===== src/rtl/dot_pkg.sv =====
// Shared definitions for the dotProduct scratch-memory sequencers.
//   state_t         : burst sequencer states
//   RD_FIFO_DEPTH   : output FIFO depth of the read sequencer
//   MEM_RD_LATENCY  : scratch memory read latency in cycles (registered read)
package dot_pkg;

    typedef enum logic [1:0] {
        IDLE,
        READ,
        DRAIN,
        DONE
    } state_t;

    localparam int unsigned RD_FIFO_DEPTH  = 4;
    localparam int unsigned MEM_RD_LATENCY = 1;

endpackage


===== src/rtl/sync_fifo.sv =====
// Small synchronous FIFO with show-ahead head data.
// Ports:
//   clk        in   clock, rising edge
//   rst_n      in   synchronous active-low reset; empties the FIFO
//   push       in   write push_data (ignored when full)
//   push_data  in   WIDTH-bit entry
//   pop        in   drop the head entry (ignored when empty)
//   head_data  out  current head entry, valid whenever !empty
//   count      out  number of stored entries (0..DEPTH)
//   empty      out  no entries stored
module sync_fifo #(
    parameter int unsigned DEPTH = 4,
    parameter int unsigned WIDTH = 9,
    localparam int unsigned CNT_W = $clog2(DEPTH + 1),
    localparam int unsigned PTR_W = (DEPTH > 1) ? $clog2(DEPTH) : 1
) (
    input  logic             clk,
    input  logic             rst_n,
    input  logic             push,
    input  logic [WIDTH-1:0] push_data,
    input  logic             pop,
    output logic [WIDTH-1:0] head_data,
    output logic [CNT_W-1:0] count,
    output logic             empty
);

    logic [WIDTH-1:0] mem_q [DEPTH];
    logic [PTR_W-1:0] wr_ptr_q, wr_ptr_d;
    logic [PTR_W-1:0] rd_ptr_q, rd_ptr_d;
    logic [CNT_W-1:0] count_q, count_d;
    logic             full;
    logic             push_ok;
    logic             pop_ok;

    assign full    = (count_q == CNT_W'(DEPTH));
    assign empty   = (count_q == '0);
    assign push_ok = push && !full;
    assign pop_ok  = pop && !empty;

    always_comb begin
        wr_ptr_d = wr_ptr_q;
        rd_ptr_d = rd_ptr_q;
        count_d  = count_q;
        if (push_ok) begin
            wr_ptr_d = (wr_ptr_q == PTR_W'(DEPTH - 1)) ? '0 : wr_ptr_q + PTR_W'(1);
        end
        if (pop_ok) begin
            rd_ptr_d = (rd_ptr_q == PTR_W'(DEPTH - 1)) ? '0 : rd_ptr_q + PTR_W'(1);
        end
        case ({push_ok, pop_ok})
            2'b10:   count_d = count_q + CNT_W'(1);
            2'b01:   count_d = count_q - CNT_W'(1);
            default: count_d = count_q;
        endcase
    end

    always_ff @(posedge clk) begin
        if (!rst_n) begin
            wr_ptr_q <= '0;
            rd_ptr_q <= '0;
            count_q  <= '0;
        end else begin
            wr_ptr_q <= wr_ptr_d;
            rd_ptr_q <= rd_ptr_d;
            count_q  <= count_d;
        end
    end

    // Storage needs no reset: entries are only visible once counted.
    always_ff @(posedge clk) begin
        if (push_ok) begin
            mem_q[wr_ptr_q] <= push_data;
        end
    end

    assign head_data = mem_q[rd_ptr_q];
    assign count     = count_q;

endmodule


===== src/rtl/mem_stream_reader.sv =====
// Read-side sequencer for the dotProduct scratch memories. On an accepted start it reads
// `length` consecutive words from base_addr (wrapping at the top of memory) and streams them
// out on a valid/ready interface, flagging the final word with m_last. A small output FIFO
// absorbs the 1-cycle memory latency; reads are only issued when the FIFO is guaranteed to
// have room, so backpressure never drops data.
// Ports:
//   clk, rst_n        clock (rising edge), synchronous active-low reset
//   start             burst request, sampled only in IDLE
//   base_addr, length burst address / word count, latched on accepted start
//   busy, done        busy in READ/DRAIN; done is a 1-cycle completion pulse
//   mem_read_en       memory read strobe
//   mem_read_address  memory read address
//   mem_data_out      memory read data, valid the cycle after mem_read_en
//   m_valid, m_ready  stream handshake
//   m_data, m_last    stream word and end-of-burst flag (0 while !m_valid)
module mem_stream_reader
    import dot_pkg::*;
#(
    parameter int unsigned DATA_WIDTH = 8,
    parameter int unsigned ADDR_WIDTH = 6,
    parameter int unsigned LEN_WIDTH  = ADDR_WIDTH + 1
) (
    input  logic                  clk,
    input  logic                  rst_n,
    input  logic                  start,
    input  logic [ADDR_WIDTH-1:0] base_addr,
    input  logic [LEN_WIDTH-1:0]  length,
    output logic                  busy,
    output logic                  done,
    output logic                  mem_read_en,
    output logic [ADDR_WIDTH-1:0] mem_read_address,
    input  logic [DATA_WIDTH-1:0] mem_data_out,
    output logic                  m_valid,
    input  logic                  m_ready,
    output logic [DATA_WIDTH-1:0] m_data,
    output logic                  m_last
);

    localparam int unsigned CNT_W = $clog2(RD_FIFO_DEPTH + 1);
    localparam int unsigned SUM_W = CNT_W + 1;

    state_t                state_q, state_d;
    logic [ADDR_WIDTH-1:0] addr_q, addr_d;
    logic [LEN_WIDTH-1:0]  remain_q, remain_d;
    // With a single-cycle memory, a read is in flight for exactly one cycle, so the
    // pending tracker is the registered read strobe plus its end-of-burst tag.
    logic                  rd_pend_q;
    logic                  rd_last_q;

    logic [CNT_W-1:0]      fifo_count;
    logic                  fifo_empty;
    logic [DATA_WIDTH:0]   fifo_head;
    logic                  credit_ok;
    logic                  issue;
    logic                  last_issue;
    logic                  pop;

    // Room must exist for every word already buffered or still in flight, plus this one.
    assign credit_ok  = (SUM_W'(fifo_count) + SUM_W'(rd_pend_q)) < SUM_W'(RD_FIFO_DEPTH);
    assign issue      = (state_q == READ) && (remain_q != '0) && credit_ok;
    assign last_issue = issue && (remain_q == LEN_WIDTH'(1));

    assign m_valid = !fifo_empty;
    assign m_data  = m_valid ? fifo_head[DATA_WIDTH-1:0] : '0;
    assign m_last  = m_valid && fifo_head[DATA_WIDTH];
    assign pop     = m_valid && m_ready;

    always_comb begin
        state_d  = state_q;
        addr_d   = addr_q;
        remain_d = remain_q;
        case (state_q)
            IDLE: begin
                if (start) begin
                    addr_d   = base_addr;
                    remain_d = length;
                    state_d  = (length == '0) ? DONE : READ;
                end
            end
            READ: begin
                if (issue) begin
                    addr_d   = addr_q + ADDR_WIDTH'(1);
                    remain_d = remain_q - LEN_WIDTH'(1);
                end
                if (last_issue) begin
                    state_d = DRAIN;
                end
            end
            DRAIN: begin
                if (pop && m_last) begin
                    state_d = DONE;
                end
            end
            DONE:    state_d = IDLE;
            default: state_d = IDLE;
        endcase
    end

    always_ff @(posedge clk) begin
        if (!rst_n) begin
            state_q   <= IDLE;
            addr_q    <= '0;
            remain_q  <= '0;
            rd_pend_q <= 1'b0;
            rd_last_q <= 1'b0;
        end else begin
            state_q   <= state_d;
            addr_q    <= addr_d;
            remain_q  <= remain_d;
            rd_pend_q <= issue;
            rd_last_q <= last_issue;
        end
    end

    sync_fifo #(
        .DEPTH (RD_FIFO_DEPTH),
        .WIDTH (DATA_WIDTH + 1)
    ) u_fifo (
        .clk       (clk),
        .rst_n     (rst_n),
        .push      (rd_pend_q),
        .push_data ({rd_last_q, mem_data_out}),
        .pop       (pop),
        .head_data (fifo_head),
        .count     (fifo_count),
        .empty     (fifo_empty)
    );

    assign busy             = (state_q == READ) || (state_q == DRAIN);
    assign done             = (state_q == DONE);
    assign mem_read_en      = issue;
    assign mem_read_address = addr_q;

endmodule


===== config.mk =====
export PLATFORM = asap7
export DESIGN_NAME = mem_stream_reader
export DESIGN_NICKNAME = d
export VERILOG_FILES = /design/src/rtl/dot_pkg.sv /design/src/rtl/sync_fifo.sv /design/src/rtl/mem_stream_reader.sv
export SDC_FILE = /design/constraint.sdc
export NUM_CORES = 1
export LEC_CHECK = 0
export BUFFER_PORTS_ARGS = -buffer_cell BUFx3_ASAP7_75t_R
export CORE_MARGIN = 2
export CORE_UTILIZATION = 40
export CORNER = BC
export DETAILED_ROUTE_END_ITERATION = 10
export PLACE_DENSITY = 0.58
export REMOVE_ABC_BUFFERS = 1
export SYNTH_ARGS = -nofsm -noshare
export SYNTH_HDL_FRONTEND = slang
export SYNTH_HIERARCHICAL = 1
export SYNTH_MINIMUM_KEEP_SIZE = 0
export SYNTH_SLANG_ARGS = --single-unit

===== constraint.sdc =====
# times in ps, capacitances in fF
create_clock -name clk -period 220 [get_ports clk]
set_input_delay 33 -clock clk [delete_from_list [all_inputs] [get_ports clk]]
set_output_delay 33 -clock clk [all_outputs]
set_load 0.5 [all_outputs]

After elaboration in Yosys (flattened, before gate mapping)
Memories as Yosys holds them, arrays and structs flattened. A register that Yosys moved wholly into a read port is not among the register bits.
Index checks and enable logic that the tools add are counted.
{"block": "totals", "reg_bits": 24, "ram_bits": 36, "in_bits": 25, "word_cells": 68, "n_memories": 1}
{"block": "classes", "add_sub_neg": 7, "order_cmp": 1, "n_eq_ne": 13, "n_mux": 19, "n_reduce_logical": 19}
{"name": "u_fifo.mem_q", "depth": 4, "width": 9, "read_ports": 1, "rd_ports_with_merged_regs": 1, "wr": 1, "line_no": "sync_fifo.sv:27", "rtl": "logic [WIDTH-1:0] mem_q [DEPTH];"}
{"operator": "2-to-1 mux 2 bit", "n": 8}
{"operator": "2-to-1 mux 7 bit", "n": 2}
{"operator": "one-hot mux 7 bit (2 select lines)", "n": 1}
{"operator": "2-to-1 mux 6 bit", "n": 2}
{"operator": "one-hot mux 6 bit (2 select lines)", "n": 1}
{"operator": "equality test 2 bit (second input constant)", "n": 5}
{"operator": "logical AND 1 bit", "n": 8}
{"operator": "2-to-1 mux 8 bit", "n": 1}
{"operator": "inequality test 2 bit (second input constant)", "n": 4}
{"operator": "one-hot mux 2 bit (4 select lines)", "n": 1}
{"operator": "equality test 7 x 1 -> 1 bit (second input constant)", "n": 1}
{"operator": "logical NOT 7 bit", "n": 1}
{"operator": "nonzero test 7 bit", "n": 1}
{"operator": "subtractor 7 x 1 -> 7 bit (second input constant)", "n": 1}
{"operator": "adder 6 x 1 -> 6 bit (second input constant)", "n": 1}
{"operator": "one-hot mux 3 bit (2 select lines)", "n": 1}
{"operator": "AND reduction 3 bit", "n": 2}
{"operator": "adder 2 x 1 -> 2 bit (second input constant)", "n": 2}
{"operator": "adder 3 x 1 -> 4 bit", "n": 1}
{"operator": "equality test 2 x 1 -> 1 bit (second input constant)", "n": 2}
{"operator": "less-than comparator 4 x 3 -> 1 bit (second input constant)", "n": 1}
{"operator": "nonzero test 2 bit", "n": 2}
{"operator": "adder 3 x 1 -> 3 bit (second input constant)", "n": 1}
{"operator": "equality test 3 bit (second input constant)", "n": 1}
{"operator": "other kinds (6)", "n": 8}

Depth between registers and ports, before layout
Gate-level depths: netlist of the first run.
{"block": "depth", "word_depth": 6, "depth_mapped": 8}

By module
The synthesis of the first run kept the hierarchy.
{"mod": "sync_fifo", "instances": 1, "cells_each": 248, "area_each_um2": 31.143, "seq_area_each_um2": 13.122}
{"mod": "mem_stream_reader", "instances": 1, "cells_each": 152, "area_each_um2": 17.554, "seq_area_each_um2": 4.957}

Least setup slack after synthesis of the first run
No wires, ideal clock.
{"block": "synth_path", "kind": "register to register", "from": "register u_fifo.count_q[0] (netlist: u_fifo/count[0])", "to": "register u_fifo.count_q[2] (netlist: u_fifo/count[2])", "setup_ps": 15.3, "t_arrival_ps": 182.7, "t_required_ps": 204.7, "path_slack_ps": 22.0, "path_stages_with_launch": 9, "path_buffers": 1, "period_less_slack_ps": 198.0, "cell_sequence": "DFFHQNx1 AND3x2 BUFx6f INVx1 AND2x2 OR2x2 OR2x2 AOI22x1 AND3x1"}
{"block": "synth_between", "elab_chain_cells": 6}
{"element": "start, declared", "line_no": "sync_fifo.sv:30", "rtl": "logic [CNT_W-1:0] count_q, count_d;"}
{"element": "start signal, assigned", "line_no": "sync_fifo.sv:65", "rtl": "count_q <= count_d;"}
{"element": "logical NOT 3 bit (*)", "line_no": "sync_fifo.sv:36", "rtl": "assign empty = (count_q == '0);"}
{"element": "named net fifo_empty", "line_no": "mem_stream_reader.sv:51", "rtl": "logic fifo_empty;"}
{"element": "logical NOT 1 bit (*)", "line_no": "mem_stream_reader.sv:63", "rtl": "assign m_valid = !fifo_empty;"}
{"element": "logical AND 1 bit (*)", "line_no": "mem_stream_reader.sv:66", "rtl": "assign pop = m_valid && m_ready;"}
{"element": "named net pop", "line_no": "mem_stream_reader.sv:56", "rtl": "logic pop;"}
{"element": "logical AND 1 bit (*)", "line_no": "sync_fifo.sv:38", "rtl": "assign pop_ok = pop && !empty;"}
{"element": "equality test 2 x 1 -> 1 bit / equality test 2 bit (equally long branches)", "line_no": "sync_fifo.sv:50", "rtl": "case ({push_ok, pop_ok})"}
{"element": "one-hot mux 3 bit (2 select lines) / nonzero test 2 bit (equally long branches)"}
The timed path passes the listed nets; every way through them passes the cells marked *.
A chain may end at the register's enable or synchronous reset.

==> flow_metrics.py, run 1 <==
metrics = {
    "status": {
        "outcome": "finished with violations",
        "violations": "setup timing",
    },
    "finish": {
        "drive_above_1_share": 0.404,
        "num-fill-cells": 677,
        "fin_nets": 490,
        "diodes": 0,
        "area_growth_pct": 18.4,
        "final_cell_count_no_fill": 550,
    },
    "worst_setup_path": {
        "path_max_fanout": 6,
        "critPathCaptureType": "output pin",
        "slowest_delay_ps": 41,
        "worstPathCellList": "BUFx10 -> BUFx12f -> BUFx6f -> OA211x2 -> AO21x1 -> AND2x2 -> BUFx3",
        "cp.arrival_ps": 202,
        "path_buf_inv": 4,
        "critPathLaunchType": "flip-flop",
        "cp_slowest_cell": "DFFHQNx1",
        "cp_top_family": "buffers and inverters",
        "critPathRequiredTime_ps": 187,
        "critPathKind": "reg2out",
    },
    "die": {
        "initial_core_util": 0.411,
        "die-area_um2": 226,
        "core_area_um2": 118,
        "dieHeight_um": 15.0,
        "die_w_um": 15.0,
        "io_pins": 44,
        "rows": 40,
    },
    "placement": {
        "dp_worst_setup_slack_ps": 17.1,
        "dp_cells": 511,
        "place.gp.congestion": 0.519,
        "io_buffers": 43,
        "hpwl_um": 686,
    },
    "global_routing": {
        "grt_use_m2": 0.122,
        "grt-ovfl-total": 0,
        "grt_usage": 0.0553,
        "grt_pass1_vias": 3342,
        "grt_first_pass_wirelength_mm": 1.61,
        "busiest_layer": "M2",
        "grt_max_degree": 28,
        "grt.m4_usage": 0.0195,
        "m3_usage": 0.107,
    },
    "logic_synthesis": {
        "yosys.area_share.adder": 0,
        "synthSimpleGateAreaFrac": 0.245,
        "avgSynthCellArea_um2": 0.122,
        "synth_warnings": 33,
        "synth_comb_area_leader": "compound AO/OA/AOI/OAI gates",
        "syn_area_um2": 48.7,
        "synth-xor-area-share": 0.0135,
        "yosys_most_used_dff": "DFFHQNx1",
        "postSynth.asyncResetShare": 0,
        "syn_inst": 400,
        "synth.most_common_cell": "DFFHQNx1",
        "ys_seq_area_frac": 0.371,
        "synth_common_cells": "DFFHQNx1, AO21x1, INVx1, AND3x1, NOR2x1",
        "synth_cell_types": 38,
        "synth_compound_area_frac": 0.266,
        "synth-seq-cells": 62,
        "yosys-top-cells-area": "DFFHQNx1, AO21x1, AND3x1",
        "synth_largest_area_cell": "DFFHQNx1",
        "synth_top_area_frac": 0.371,
    },
    "clock_tree": {
        "cts_made_buffers": 9,
        "cts_max_level": 3,
        "clk_pin_slew_ps": 16,
        "root_buffer": "BUFx4",
        "clockBufferDepth": 2,
        "cts.sinks": 62,
        "clock_latency_ps": 46,
        "tritoncts": "done",
    },
    "sta": {
        "tightest_slew_ps": 73.6,
        "layout_setup_ws_ps": -14.8,
        "period_needed_ps": 235,
        "setup_viol": 9,
        "relSlewSlack": 0.770,
        "fin_setup_tns_ps": -101,
        "rsz0062_at_grt": "yes",
        "fmax_ghz": 4.26,
        "finClkSkew_ps": 2.39,
        "fin_crit_sh": 1.07,
        "hold_viol": 0,
        "fin_hold_ws_ps": 4.23,
        "drv_slew": 0,
    },
    "drt": {
        "remaining_drc_errors": 0,
        "vias_per_cell": 6.39,
        "wl_mm": 1.00,
        "ant_nets": 0,
        "wire_per_inst_um": 1.82,
        "drtIter0Drc": 66,
        "vias": 3517,
        "dr.pass1.iters": 3,
    },
    "min_path": {
        "hold_path_class": "in2reg",
    },
    "power": {
        "power_density_nw_per_um2": 26700,
        "leakage_nw": 40.5,
        "ir_drop_mv": 8.02,
    },
    "job": {
        "cap_violations": 0,
    },
}
==> registers in the layout, indices dropped and copies added, names as in the netlist, named ones only <==
signal	flops
rd_pend_q	1
u_fifo/rd_ptr_q	2
state_q	2
rd_last_q	1
u_fifo/wr_ptr_q	2
u_fifo/count	3
u_fifo/mem_q	36
mem_read_address	6
remain_q	7
==> worst reg2reg max path: cells and delay by family, from the launching register on <==
kind / cells / stage delay [ps]
flip-flops: 1 / 41
AO/OA/AOI/OAI: 4 / 68
AND/OR/NAND/NOR: 2 / 29
buffers and inverters: 3 / 52
==> placed cells by master (no fill, tap or decap), drive strengths merged, types with 2 or more instances in the layout <==
| cell | n |
|---|---|
| AO22 | 2 |
| NOR2 | 29 |
| NAND2 | 29 |
| AOI21 | 4 |
| OR3 | 6 |
| OR2 | 4 |
| OA21 | 15 |
| AND3 | 32 |
| XNOR2 | 3 |
| AND4 | 4 |
| AO32 | 9 |
| OAI21 | 4 |
| OA211 | 18 |
| BUF | 90 |
| INV | 58 |
| DFFHQN | 62 |
| AO21 | 70 |
| OR4 | 2 |
| AND2 | 23 |
==> through the flow <==
stage | total power, mW | instance area [um^2] | utilization
after CTS | 1.55 | 57.3 | 0.484
after global routing | 1.59 | 57.6 | 0.487
after floorplan | 1.10 | 46.0 | -
final | 1.54 | 57.6 | 0.487
after global placement | 1.20 | 53.2 | 0.450
after detailed placement | 1.20 | 53.2 | 0.450
==> timing repair <==
action / in CTS / in global routing
gates cloned: 1 / 0
hold buffers: 8 / 0
gates resized for setup: 12 / 4
endpoints found under the hold margin: 8 / 0
setup endpoints to repair: 10 / 10
setup buffers: 11 / 3
==> report_power, final <==
group          switching (mW)  internal [mW]
Sequential             0.0727          0.573
Clock                   0.170          0.180
Combinational           0.223          0.322
Total                   0.466           1.07
==> final timing paths <==
check | startpoint | to | slack [ps] | depth (start not counted)
worst min-delay path | length[3] | remain_q[3] | 4 | 3
worst max register to register | flip-flop | state_q[1] | 23 | 9
worst max-delay path | flip-flop | m_data[4] | -15 | 7
worst min register to register | u_fifo/mem_q[2][7] | u_fifo/mem_q[2][7] | 45 | 2
==> cells by family (layout without fill, tap and decap cells) <==
| kind of cell | count (synthesis) | in the layout |
|---|---|---|
| xor+xnor | 4 | 4 |
| buf+inv | 78 | 148 |
| simple gates | 130 | 130 |
| compound gates | 126 | 126 |
| flops | 62 | 62 |
==> area by class of cell <==
type                    count  area [um^2]  area share
multi-input cells         260         25.6       0.445
inverters                  54         2.42      0.0420
well taps                  80         2.33      0.0405
flip-flops and latches     62         18.1       0.315
clock buffers              12         1.50      0.0261
clock inverters             4        0.321     0.00557
repair buffers             78         7.29       0.126
==> metal layers <==
layer  wire [um]  vias up  part of all wire
M1             -     1475                 -
M2           421     1862              0.42
M3           485      152              0.48
M4            69       28             0.069
M5            28        0             0.028
M6             0        0                 0
M7             0        -                 0
No activity file was read; power rests on OpenSTA's default activity.
==> run 2, diff against run 1 <==
--- a/config.mk
+++ b/config.mk
@@ -12,6 +12,7 @@
 export DETAILED_ROUTE_END_ITERATION = 10
 export PLACE_DENSITY = 0.58
 export REMOVE_ABC_BUFFERS = 1
+export SKIP_CTS_REPAIR_TIMING = 1
 export SYNTH_ARGS = -nofsm -noshare
 export SYNTH_HDL_FRONTEND = slang
 export SYNTH_HIERARCHICAL = 1
==> constraint.sdc (replaced) <==
# times in ps, capacitances in fF
create_clock -name clk -period 220 [get_ports clk]
set_input_delay 66 -clock clk [delete_from_list [all_inputs] [get_ports clk]]
set_output_delay 66 -clock clk [all_outputs]
set_load 0.5 [all_outputs]
==> flow_metrics.py, run 2 (synthesis results as in run 1) <==
metrics = {
    "finish": {
        "area_growth_pct": 17.2,
        "top_register": "u_fifo/mem_q",
        "final_common_cell": "BUFx3",
        "drive_above_1_share": 0.396,
        "diodes": 0,
        "fin_nets": 483,
        "largest_reg_flops": 36,
        "multiInputGateArea_um2": 25.8,
        "num-fill-cells": 652,
        "mostFrequentLayoutCells": "BUFx3, AO21x1, DFFHQNx1",
        "ff_latch_area_um2": 18.1,
        "final_cell_count_no_fill": 542,
    },
    "die": {
        "io_pins": 44,
        "die_w_um": 15.0,
        "initial_core_util": 0.411,
        "dieHeight_um": 15.0,
        "rows": 40,
        "core_area_um2": 118,
        "die-area_um2": 226,
    },
    "worst_setup_path": {
        "regToRegStartpoint": "u_fifo/count[0]",
        "critPathLaunchType": "flip-flop",
        "r2r_slack_ps": 29,
        "path_buf_inv": 2,
        "critPathRequiredTime_ps": 154,
        "critPathKind": "reg2out",
        "cp_slowest_cell": "DFFHQNx1",
        "rr_worst_depth": 7,
        "path_max_fanout": 28,
        "slowest_delay_ps": 42,
        "cp_top_family": "flip-flops",
        "cp.arrival_ps": 194,
        "r2r_end": "mem_read_address[2]",
        "critPathCaptureType": "output pin",
        "worstPathCellList": "BUFx10 -> NAND2x1 -> OA211x2 -> AO21x1 -> AND2x2 -> BUFx3",
    },
    "global_routing": {
        "grt_first_pass_wirelength_mm": 1.53,
        "grt_max_degree": 29,
        "grt_usage": 0.0514,
        "grt_pass1_vias": 3182,
        "grt-ovfl-total": 0,
    },
    "drt": {
        "wl_um": 976,
        "drtIter0Drc": 73,
        "m2_length_um": 417,
        "ant_nets": 0,
        "vias": 3487,
        "remaining_drc_errors": 0,
        "dr.pass1.iters": 4,
        "wire_per_inst_um": 1.80,
        "vias_per_cell": 6.43,
        "dr_wl_m3_um": 457,
        "m4_length_um": 64,
    },
    "clock_tree": {
        "root_buffer": "BUFx4",
        "cts.sinks": 62,
        "tritoncts": "done",
        "clock_latency_ps": 46,
        "clockBufferDepth": 2,
        "clk_pin_slew_ps": 15,
        "cts_made_buffers": 9,
        "cts_max_level": 3,
    },
    "sta": {
        "setup_viol": 12,
        "finClkSkew_ps": 2.33,
        "layout_setup_ws_ps": -40.2,
        "hold_viol": 0,
        "relSlewSlack": 0.766,
        "fmax_ghz": 3.84,
        "tightest_slew_ps": 74.8,
        "rsz0062_at_grt": "yes",
        "period_needed_ps": 260,
        "fin_crit_sh": 1.18,
        "drv_slew": 0,
    },
    "min_path": {
        "hp-start": "mem_data_out[6]",
        "whs_path_depth": 2,
        "min_to": "u_fifo/mem_q[3][6]",
        "hold_path_class": "in2reg",
    },
    "power": {
        "leakage_nw": 39.3,
        "finalPower_mw": 1.52,
        "ir_drop_mv": 10.1,
        "power_density_nw_per_um2": 26600,
    },
    "placement": {
        "dp_worst_setup_slack_ps": 10.6,
        "io_buffers": 43,
        "place.gp.congestion": 0.517,
        "hpwl_um": 678,
        "dp_cells": 518,
    },
    "job": {
        "cap_violations": 0,
    },
    "status": {
        "violations": "setup timing",
        "outcome": "finished with violations",
    },
}
## run 2: worst register-to-register path, delay by kind of cell, from the launching register on
family / cells / stage delay (ps)
AND/OR/NAND/NOR: 1 / 13
flip-flops: 1 / 48
AO/OA/AOI/OAI: 4 / 104
buffers and inverters: 2 / 24
## run 2: power breakdown
group	switching [mW]	internal, mW	leakage, nW	total [mW]
clock network	0.150	0.152	1.12	0.302
logic	0.239	0.343	28.0	0.581
registers	0.0643	0.573	10.2	0.637
## run 2: cell type report
class / count / share of cell area
clock buffers: 15 / 0.0268
inverters: 54 / 0.0442
multi-input cells: 260 / 0.453
flip-flops and latches: 62 / 0.317
well taps: 80 / 0.0409
repair buffers: 71 / 0.118
## run 2: metrics by stage
stage | area [um^2] | utilization | setup TNS [ps] | hold WS, ps
finish | 57.1 | 0.482 | -349 | 35.1
global route | 57.1 | 0.482 | -445 | 31.2
CTS | 55.4 | 0.468 | -445 | 33.4
detailed placement | 53.9 | 0.455 | 0 | 44.8
global placement | 53.9 | 0.455 | 0 | 44.8
floorplan | 46.0 | - | -345 | 43.6
## run 2: worst max path at each step
stage	to	depth (start not counted)	slack (ps)	startpoint
CTS	m_data[1]	5	-41	u_fifo/count[0]
global route	m_data[4]	6	-47	flip-flop
detailed placement	m_last	4	11	flip-flop
global placement	m_data[1]	6	11	flip-flop
finish	m_data[4]	6	-40	flip-flop
floorplan	m_last	3	-41	flip-flop
## run 2: routing by layer
layer  global-route usage  vias up  share of wire
M1                      -     1460              -
M2                  0.116     1870           0.43
M3                 0.0940      124           0.47
M4                 0.0195       33          0.066
M5                 0.0227        0          0.038
M6                      0        0              0
M7                      0        -              0
==> run 3, diff against run 2 <==
--- a/config.mk
+++ b/config.mk
@@ -5,6 +5,7 @@
 export SDC_FILE = /design/constraint.sdc
 export NUM_CORES = 1
 export LEC_CHECK = 0
+export ABC_AREA = 1
 export BUFFER_PORTS_ARGS = -buffer_cell BUFx3_ASAP7_75t_R
 export CORE_MARGIN = 2
 export CORE_UTILIZATION = 40
==> flow_metrics.py, run 3 <==
metrics = {
    "placement": {
        "dp_worst_setup_slack_ps": 14.1,
        "place.gp.congestion": 0.531,
        "hpwl_um": 727,
        "io_buffers": 43,
        "dp_cells": 530,
    },
    "sta": {
        "finClkSkew_ps": 3.21,
        "rsz0062_at_grt": "yes",
        "fin_crit_sh": 1.16,
        "relSlewSlack": 0.585,
        "fmax_ghz": 3.90,
        "setup_viol": 12,
        "hold_viol": 0,
        "period_needed_ps": 256,
        "fin_hold_ws_ps": 35.8,
        "tightest_slew_ps": 133,
        "drv_slew": 0,
        "layout_setup_ws_ps": -36.1,
    },
    "status": {
        "outcome": "finished with violations",
        "violations": "setup timing",
    },
    "logic_synthesis": {
        "synth_common_cells": "AO21x1, DFFHQNx1, OAI21x1, INVx1, NAND2x1",
        "syn_area_um2": 49.4,
        "synth.most_common_cell": "AO21x1",
        "synth_largest_area_cell": "DFFHQNx1",
        "synth_top_area_frac": 0.366,
        "postSynth.asyncResetShare": 0,
        "avgSynthCellArea_um2": 0.122,
        "syn_inst": 405,
        "yosys_most_used_dff": "DFFHQNx1",
        "synth_warnings": 33,
        "synth-seq-cells": 62,
        "yosys-top-cells-area": "DFFHQNx1, AO21x1, OAI21x1",
        "synth_cell_types": 25,
        "ys_seq_area_frac": 0.366,
    },
    "worst_setup_path": {
        "critPathRequiredTime_ps": 154,
        "r2r_end": "remain_q[1]",
        "critPathKind": "reg2out",
        "regToRegStartpoint": "u_fifo/count[1]",
        "rr_worst_depth": 10,
        "cp.arrival_ps": 190,
        "path_max_fanout": 18,
        "critPathLaunchType": "flip-flop",
        "r2r_slack_ps": 11,
        "cp-endpoint": "m_last",
        "critPathCaptureType": "output pin",
    },
    "power": {
        "ir_drop_mv": 10.3,
        "finalPower_mw": 1.70,
        "power_density_nw_per_um2": 28000,
        "leakage_nw": 38.8,
    },
    "drt": {
        "dr_wl_m3_um": 491,
        "vias_per_cell": 6.40,
        "wl_mm": 1.05,
        "m2_length_um": 430,
        "remaining_drc_errors": 0,
        "drtIter0Drc": 65,
        "m4_length_um": 89,
        "vias": 3668,
        "ant_nets": 0,
        "wire_per_inst_um": 1.83,
        "dr.pass1.iters": 2,
    },
    "finish": {
        "fin_nets": 513,
        "fin_util": 0.509,
        "top_register": "u_fifo/mem_q",
        "ff_latch_area_um2": 18.1,
        "mostFrequentLayoutCells": "BUFx3, AO21x1, DFFHQNx1",
        "final_common_cell": "BUFx3",
        "num-fill-cells": 667,
        "drive_above_1_share": 0.327,
        "multiInputGateArea_um2": 27.9,
        "area_growth_pct": 22.6,
        "final_cell_count_no_fill": 573,
        "largest_reg_flops": 36,
        "diodes": 0,
    },
    "clock_tree": {
        "tritoncts": "done",
        "cts_max_level": 3,
        "root_buffer": "BUFx4",
        "clockBufferDepth": 2,
        "cts.sinks": 62,
        "clock_latency_ps": 47,
        "clk_pin_slew_ps": 16,
        "cts_made_buffers": 9,
    },
    "die": {
        "dieHeight_um": 15.1,
        "core_area_um2": 119,
        "rows": 40,
        "die-area_um2": 228,
        "die_w_um": 15.1,
        "io_pins": 44,
        "initial_core_util": 0.415,
    },
    "global_routing": {
        "grt_pass1_vias": 3335,
        "grt_usage": 0.0562,
        "grt_max_degree": 22,
        "grt-ovfl-total": 0,
        "grt_first_pass_wirelength_mm": 1.65,
    },
    "min_path": {
        "hold_path_class": "in2reg",
    },
    "job": {
        "cap_violations": 0,
    },
}
-- run 3: logic make-up (layout without fill, tap and decap cells) --
kind of cell	Yosys count	count (layout)	share of synthesized area
XOR/XNOR	6	6	0.0195
AND/OR/NAND/NOR	109	109	0.208
flip-flops	62	62	0.366
buffers and inverters	66	154	0.0732
AO/OA/AOI/OAI	162	162	0.333
-- run 3: worst min path at each step --
stage	depth (start not counted)	startpoint	end
after floorplan	2	u_fifo/mem_q[3][0]	u_fifo/mem_q[3][0]
after global placement	2	u_fifo/mem_q[3][5]	u_fifo/mem_q[3][5]
after detailed placement	2	u_fifo/mem_q[3][6]	u_fifo/mem_q[3][6]
after CTS	3	rst_n	mem_read_address[4]
after global routing	3	rst_n	mem_read_address[4]
final	3	rst_n	mem_read_address[4]
-- run 3: worst max-delay path, cell delays in order (launching register included) --
cell and delay, ps:
DFFHQNx1 39, BUFx3 26, AO21x1 20, AO21x1 17, NAND2x1 12, AND2x2 16, BUFx3 11
-- run 3: layer usage --
| metal | GRT usage | share of wire | vias up |
|---|---|---|---|
| M7 | 0 | 0 | - |
| M6 | 0 | 0 | 0 |
| M5 | 0.0186 | 0.036 | 0 |
| M4 | 0.0269 | 0.085 | 38 |
| M3 | 0.101 | 0.47 | 175 |
| M2 | 0.129 | 0.41 | 1958 |
| M1 | - | - | 1497 |
-- run 3: layout make-up --
type,instances,share of cell area
well taps,80,0.0385
inverters,50,0.0383
repair buffers,88,0.129
clock inverters,1,0.00120
flip-flops and latches,62,0.299
multi-input cells,277,0.461
clock buffers,15,0.0325
-- run 3: through the flow --
| step | cell area, um^2 | setup TNS, ps |
|---|---|---|
| final | 60.6 | -326 |
| after global routing | 60.6 | -428 |
| after floorplan | 48.0 | -591 |
| after CTS | 57.7 | -406 |
| after detailed placement | 55.7 | 0 |
| after global placement | 55.7 | 0 |
-- run 3: where the power goes --
part	internal [mW]	total (mW)	switching [mW]
registers	0.595	0.656	0.0608
logic	0.335	0.654	0.319
clock network	0.224	0.386	0.162
total	1.15	1.70	0.542
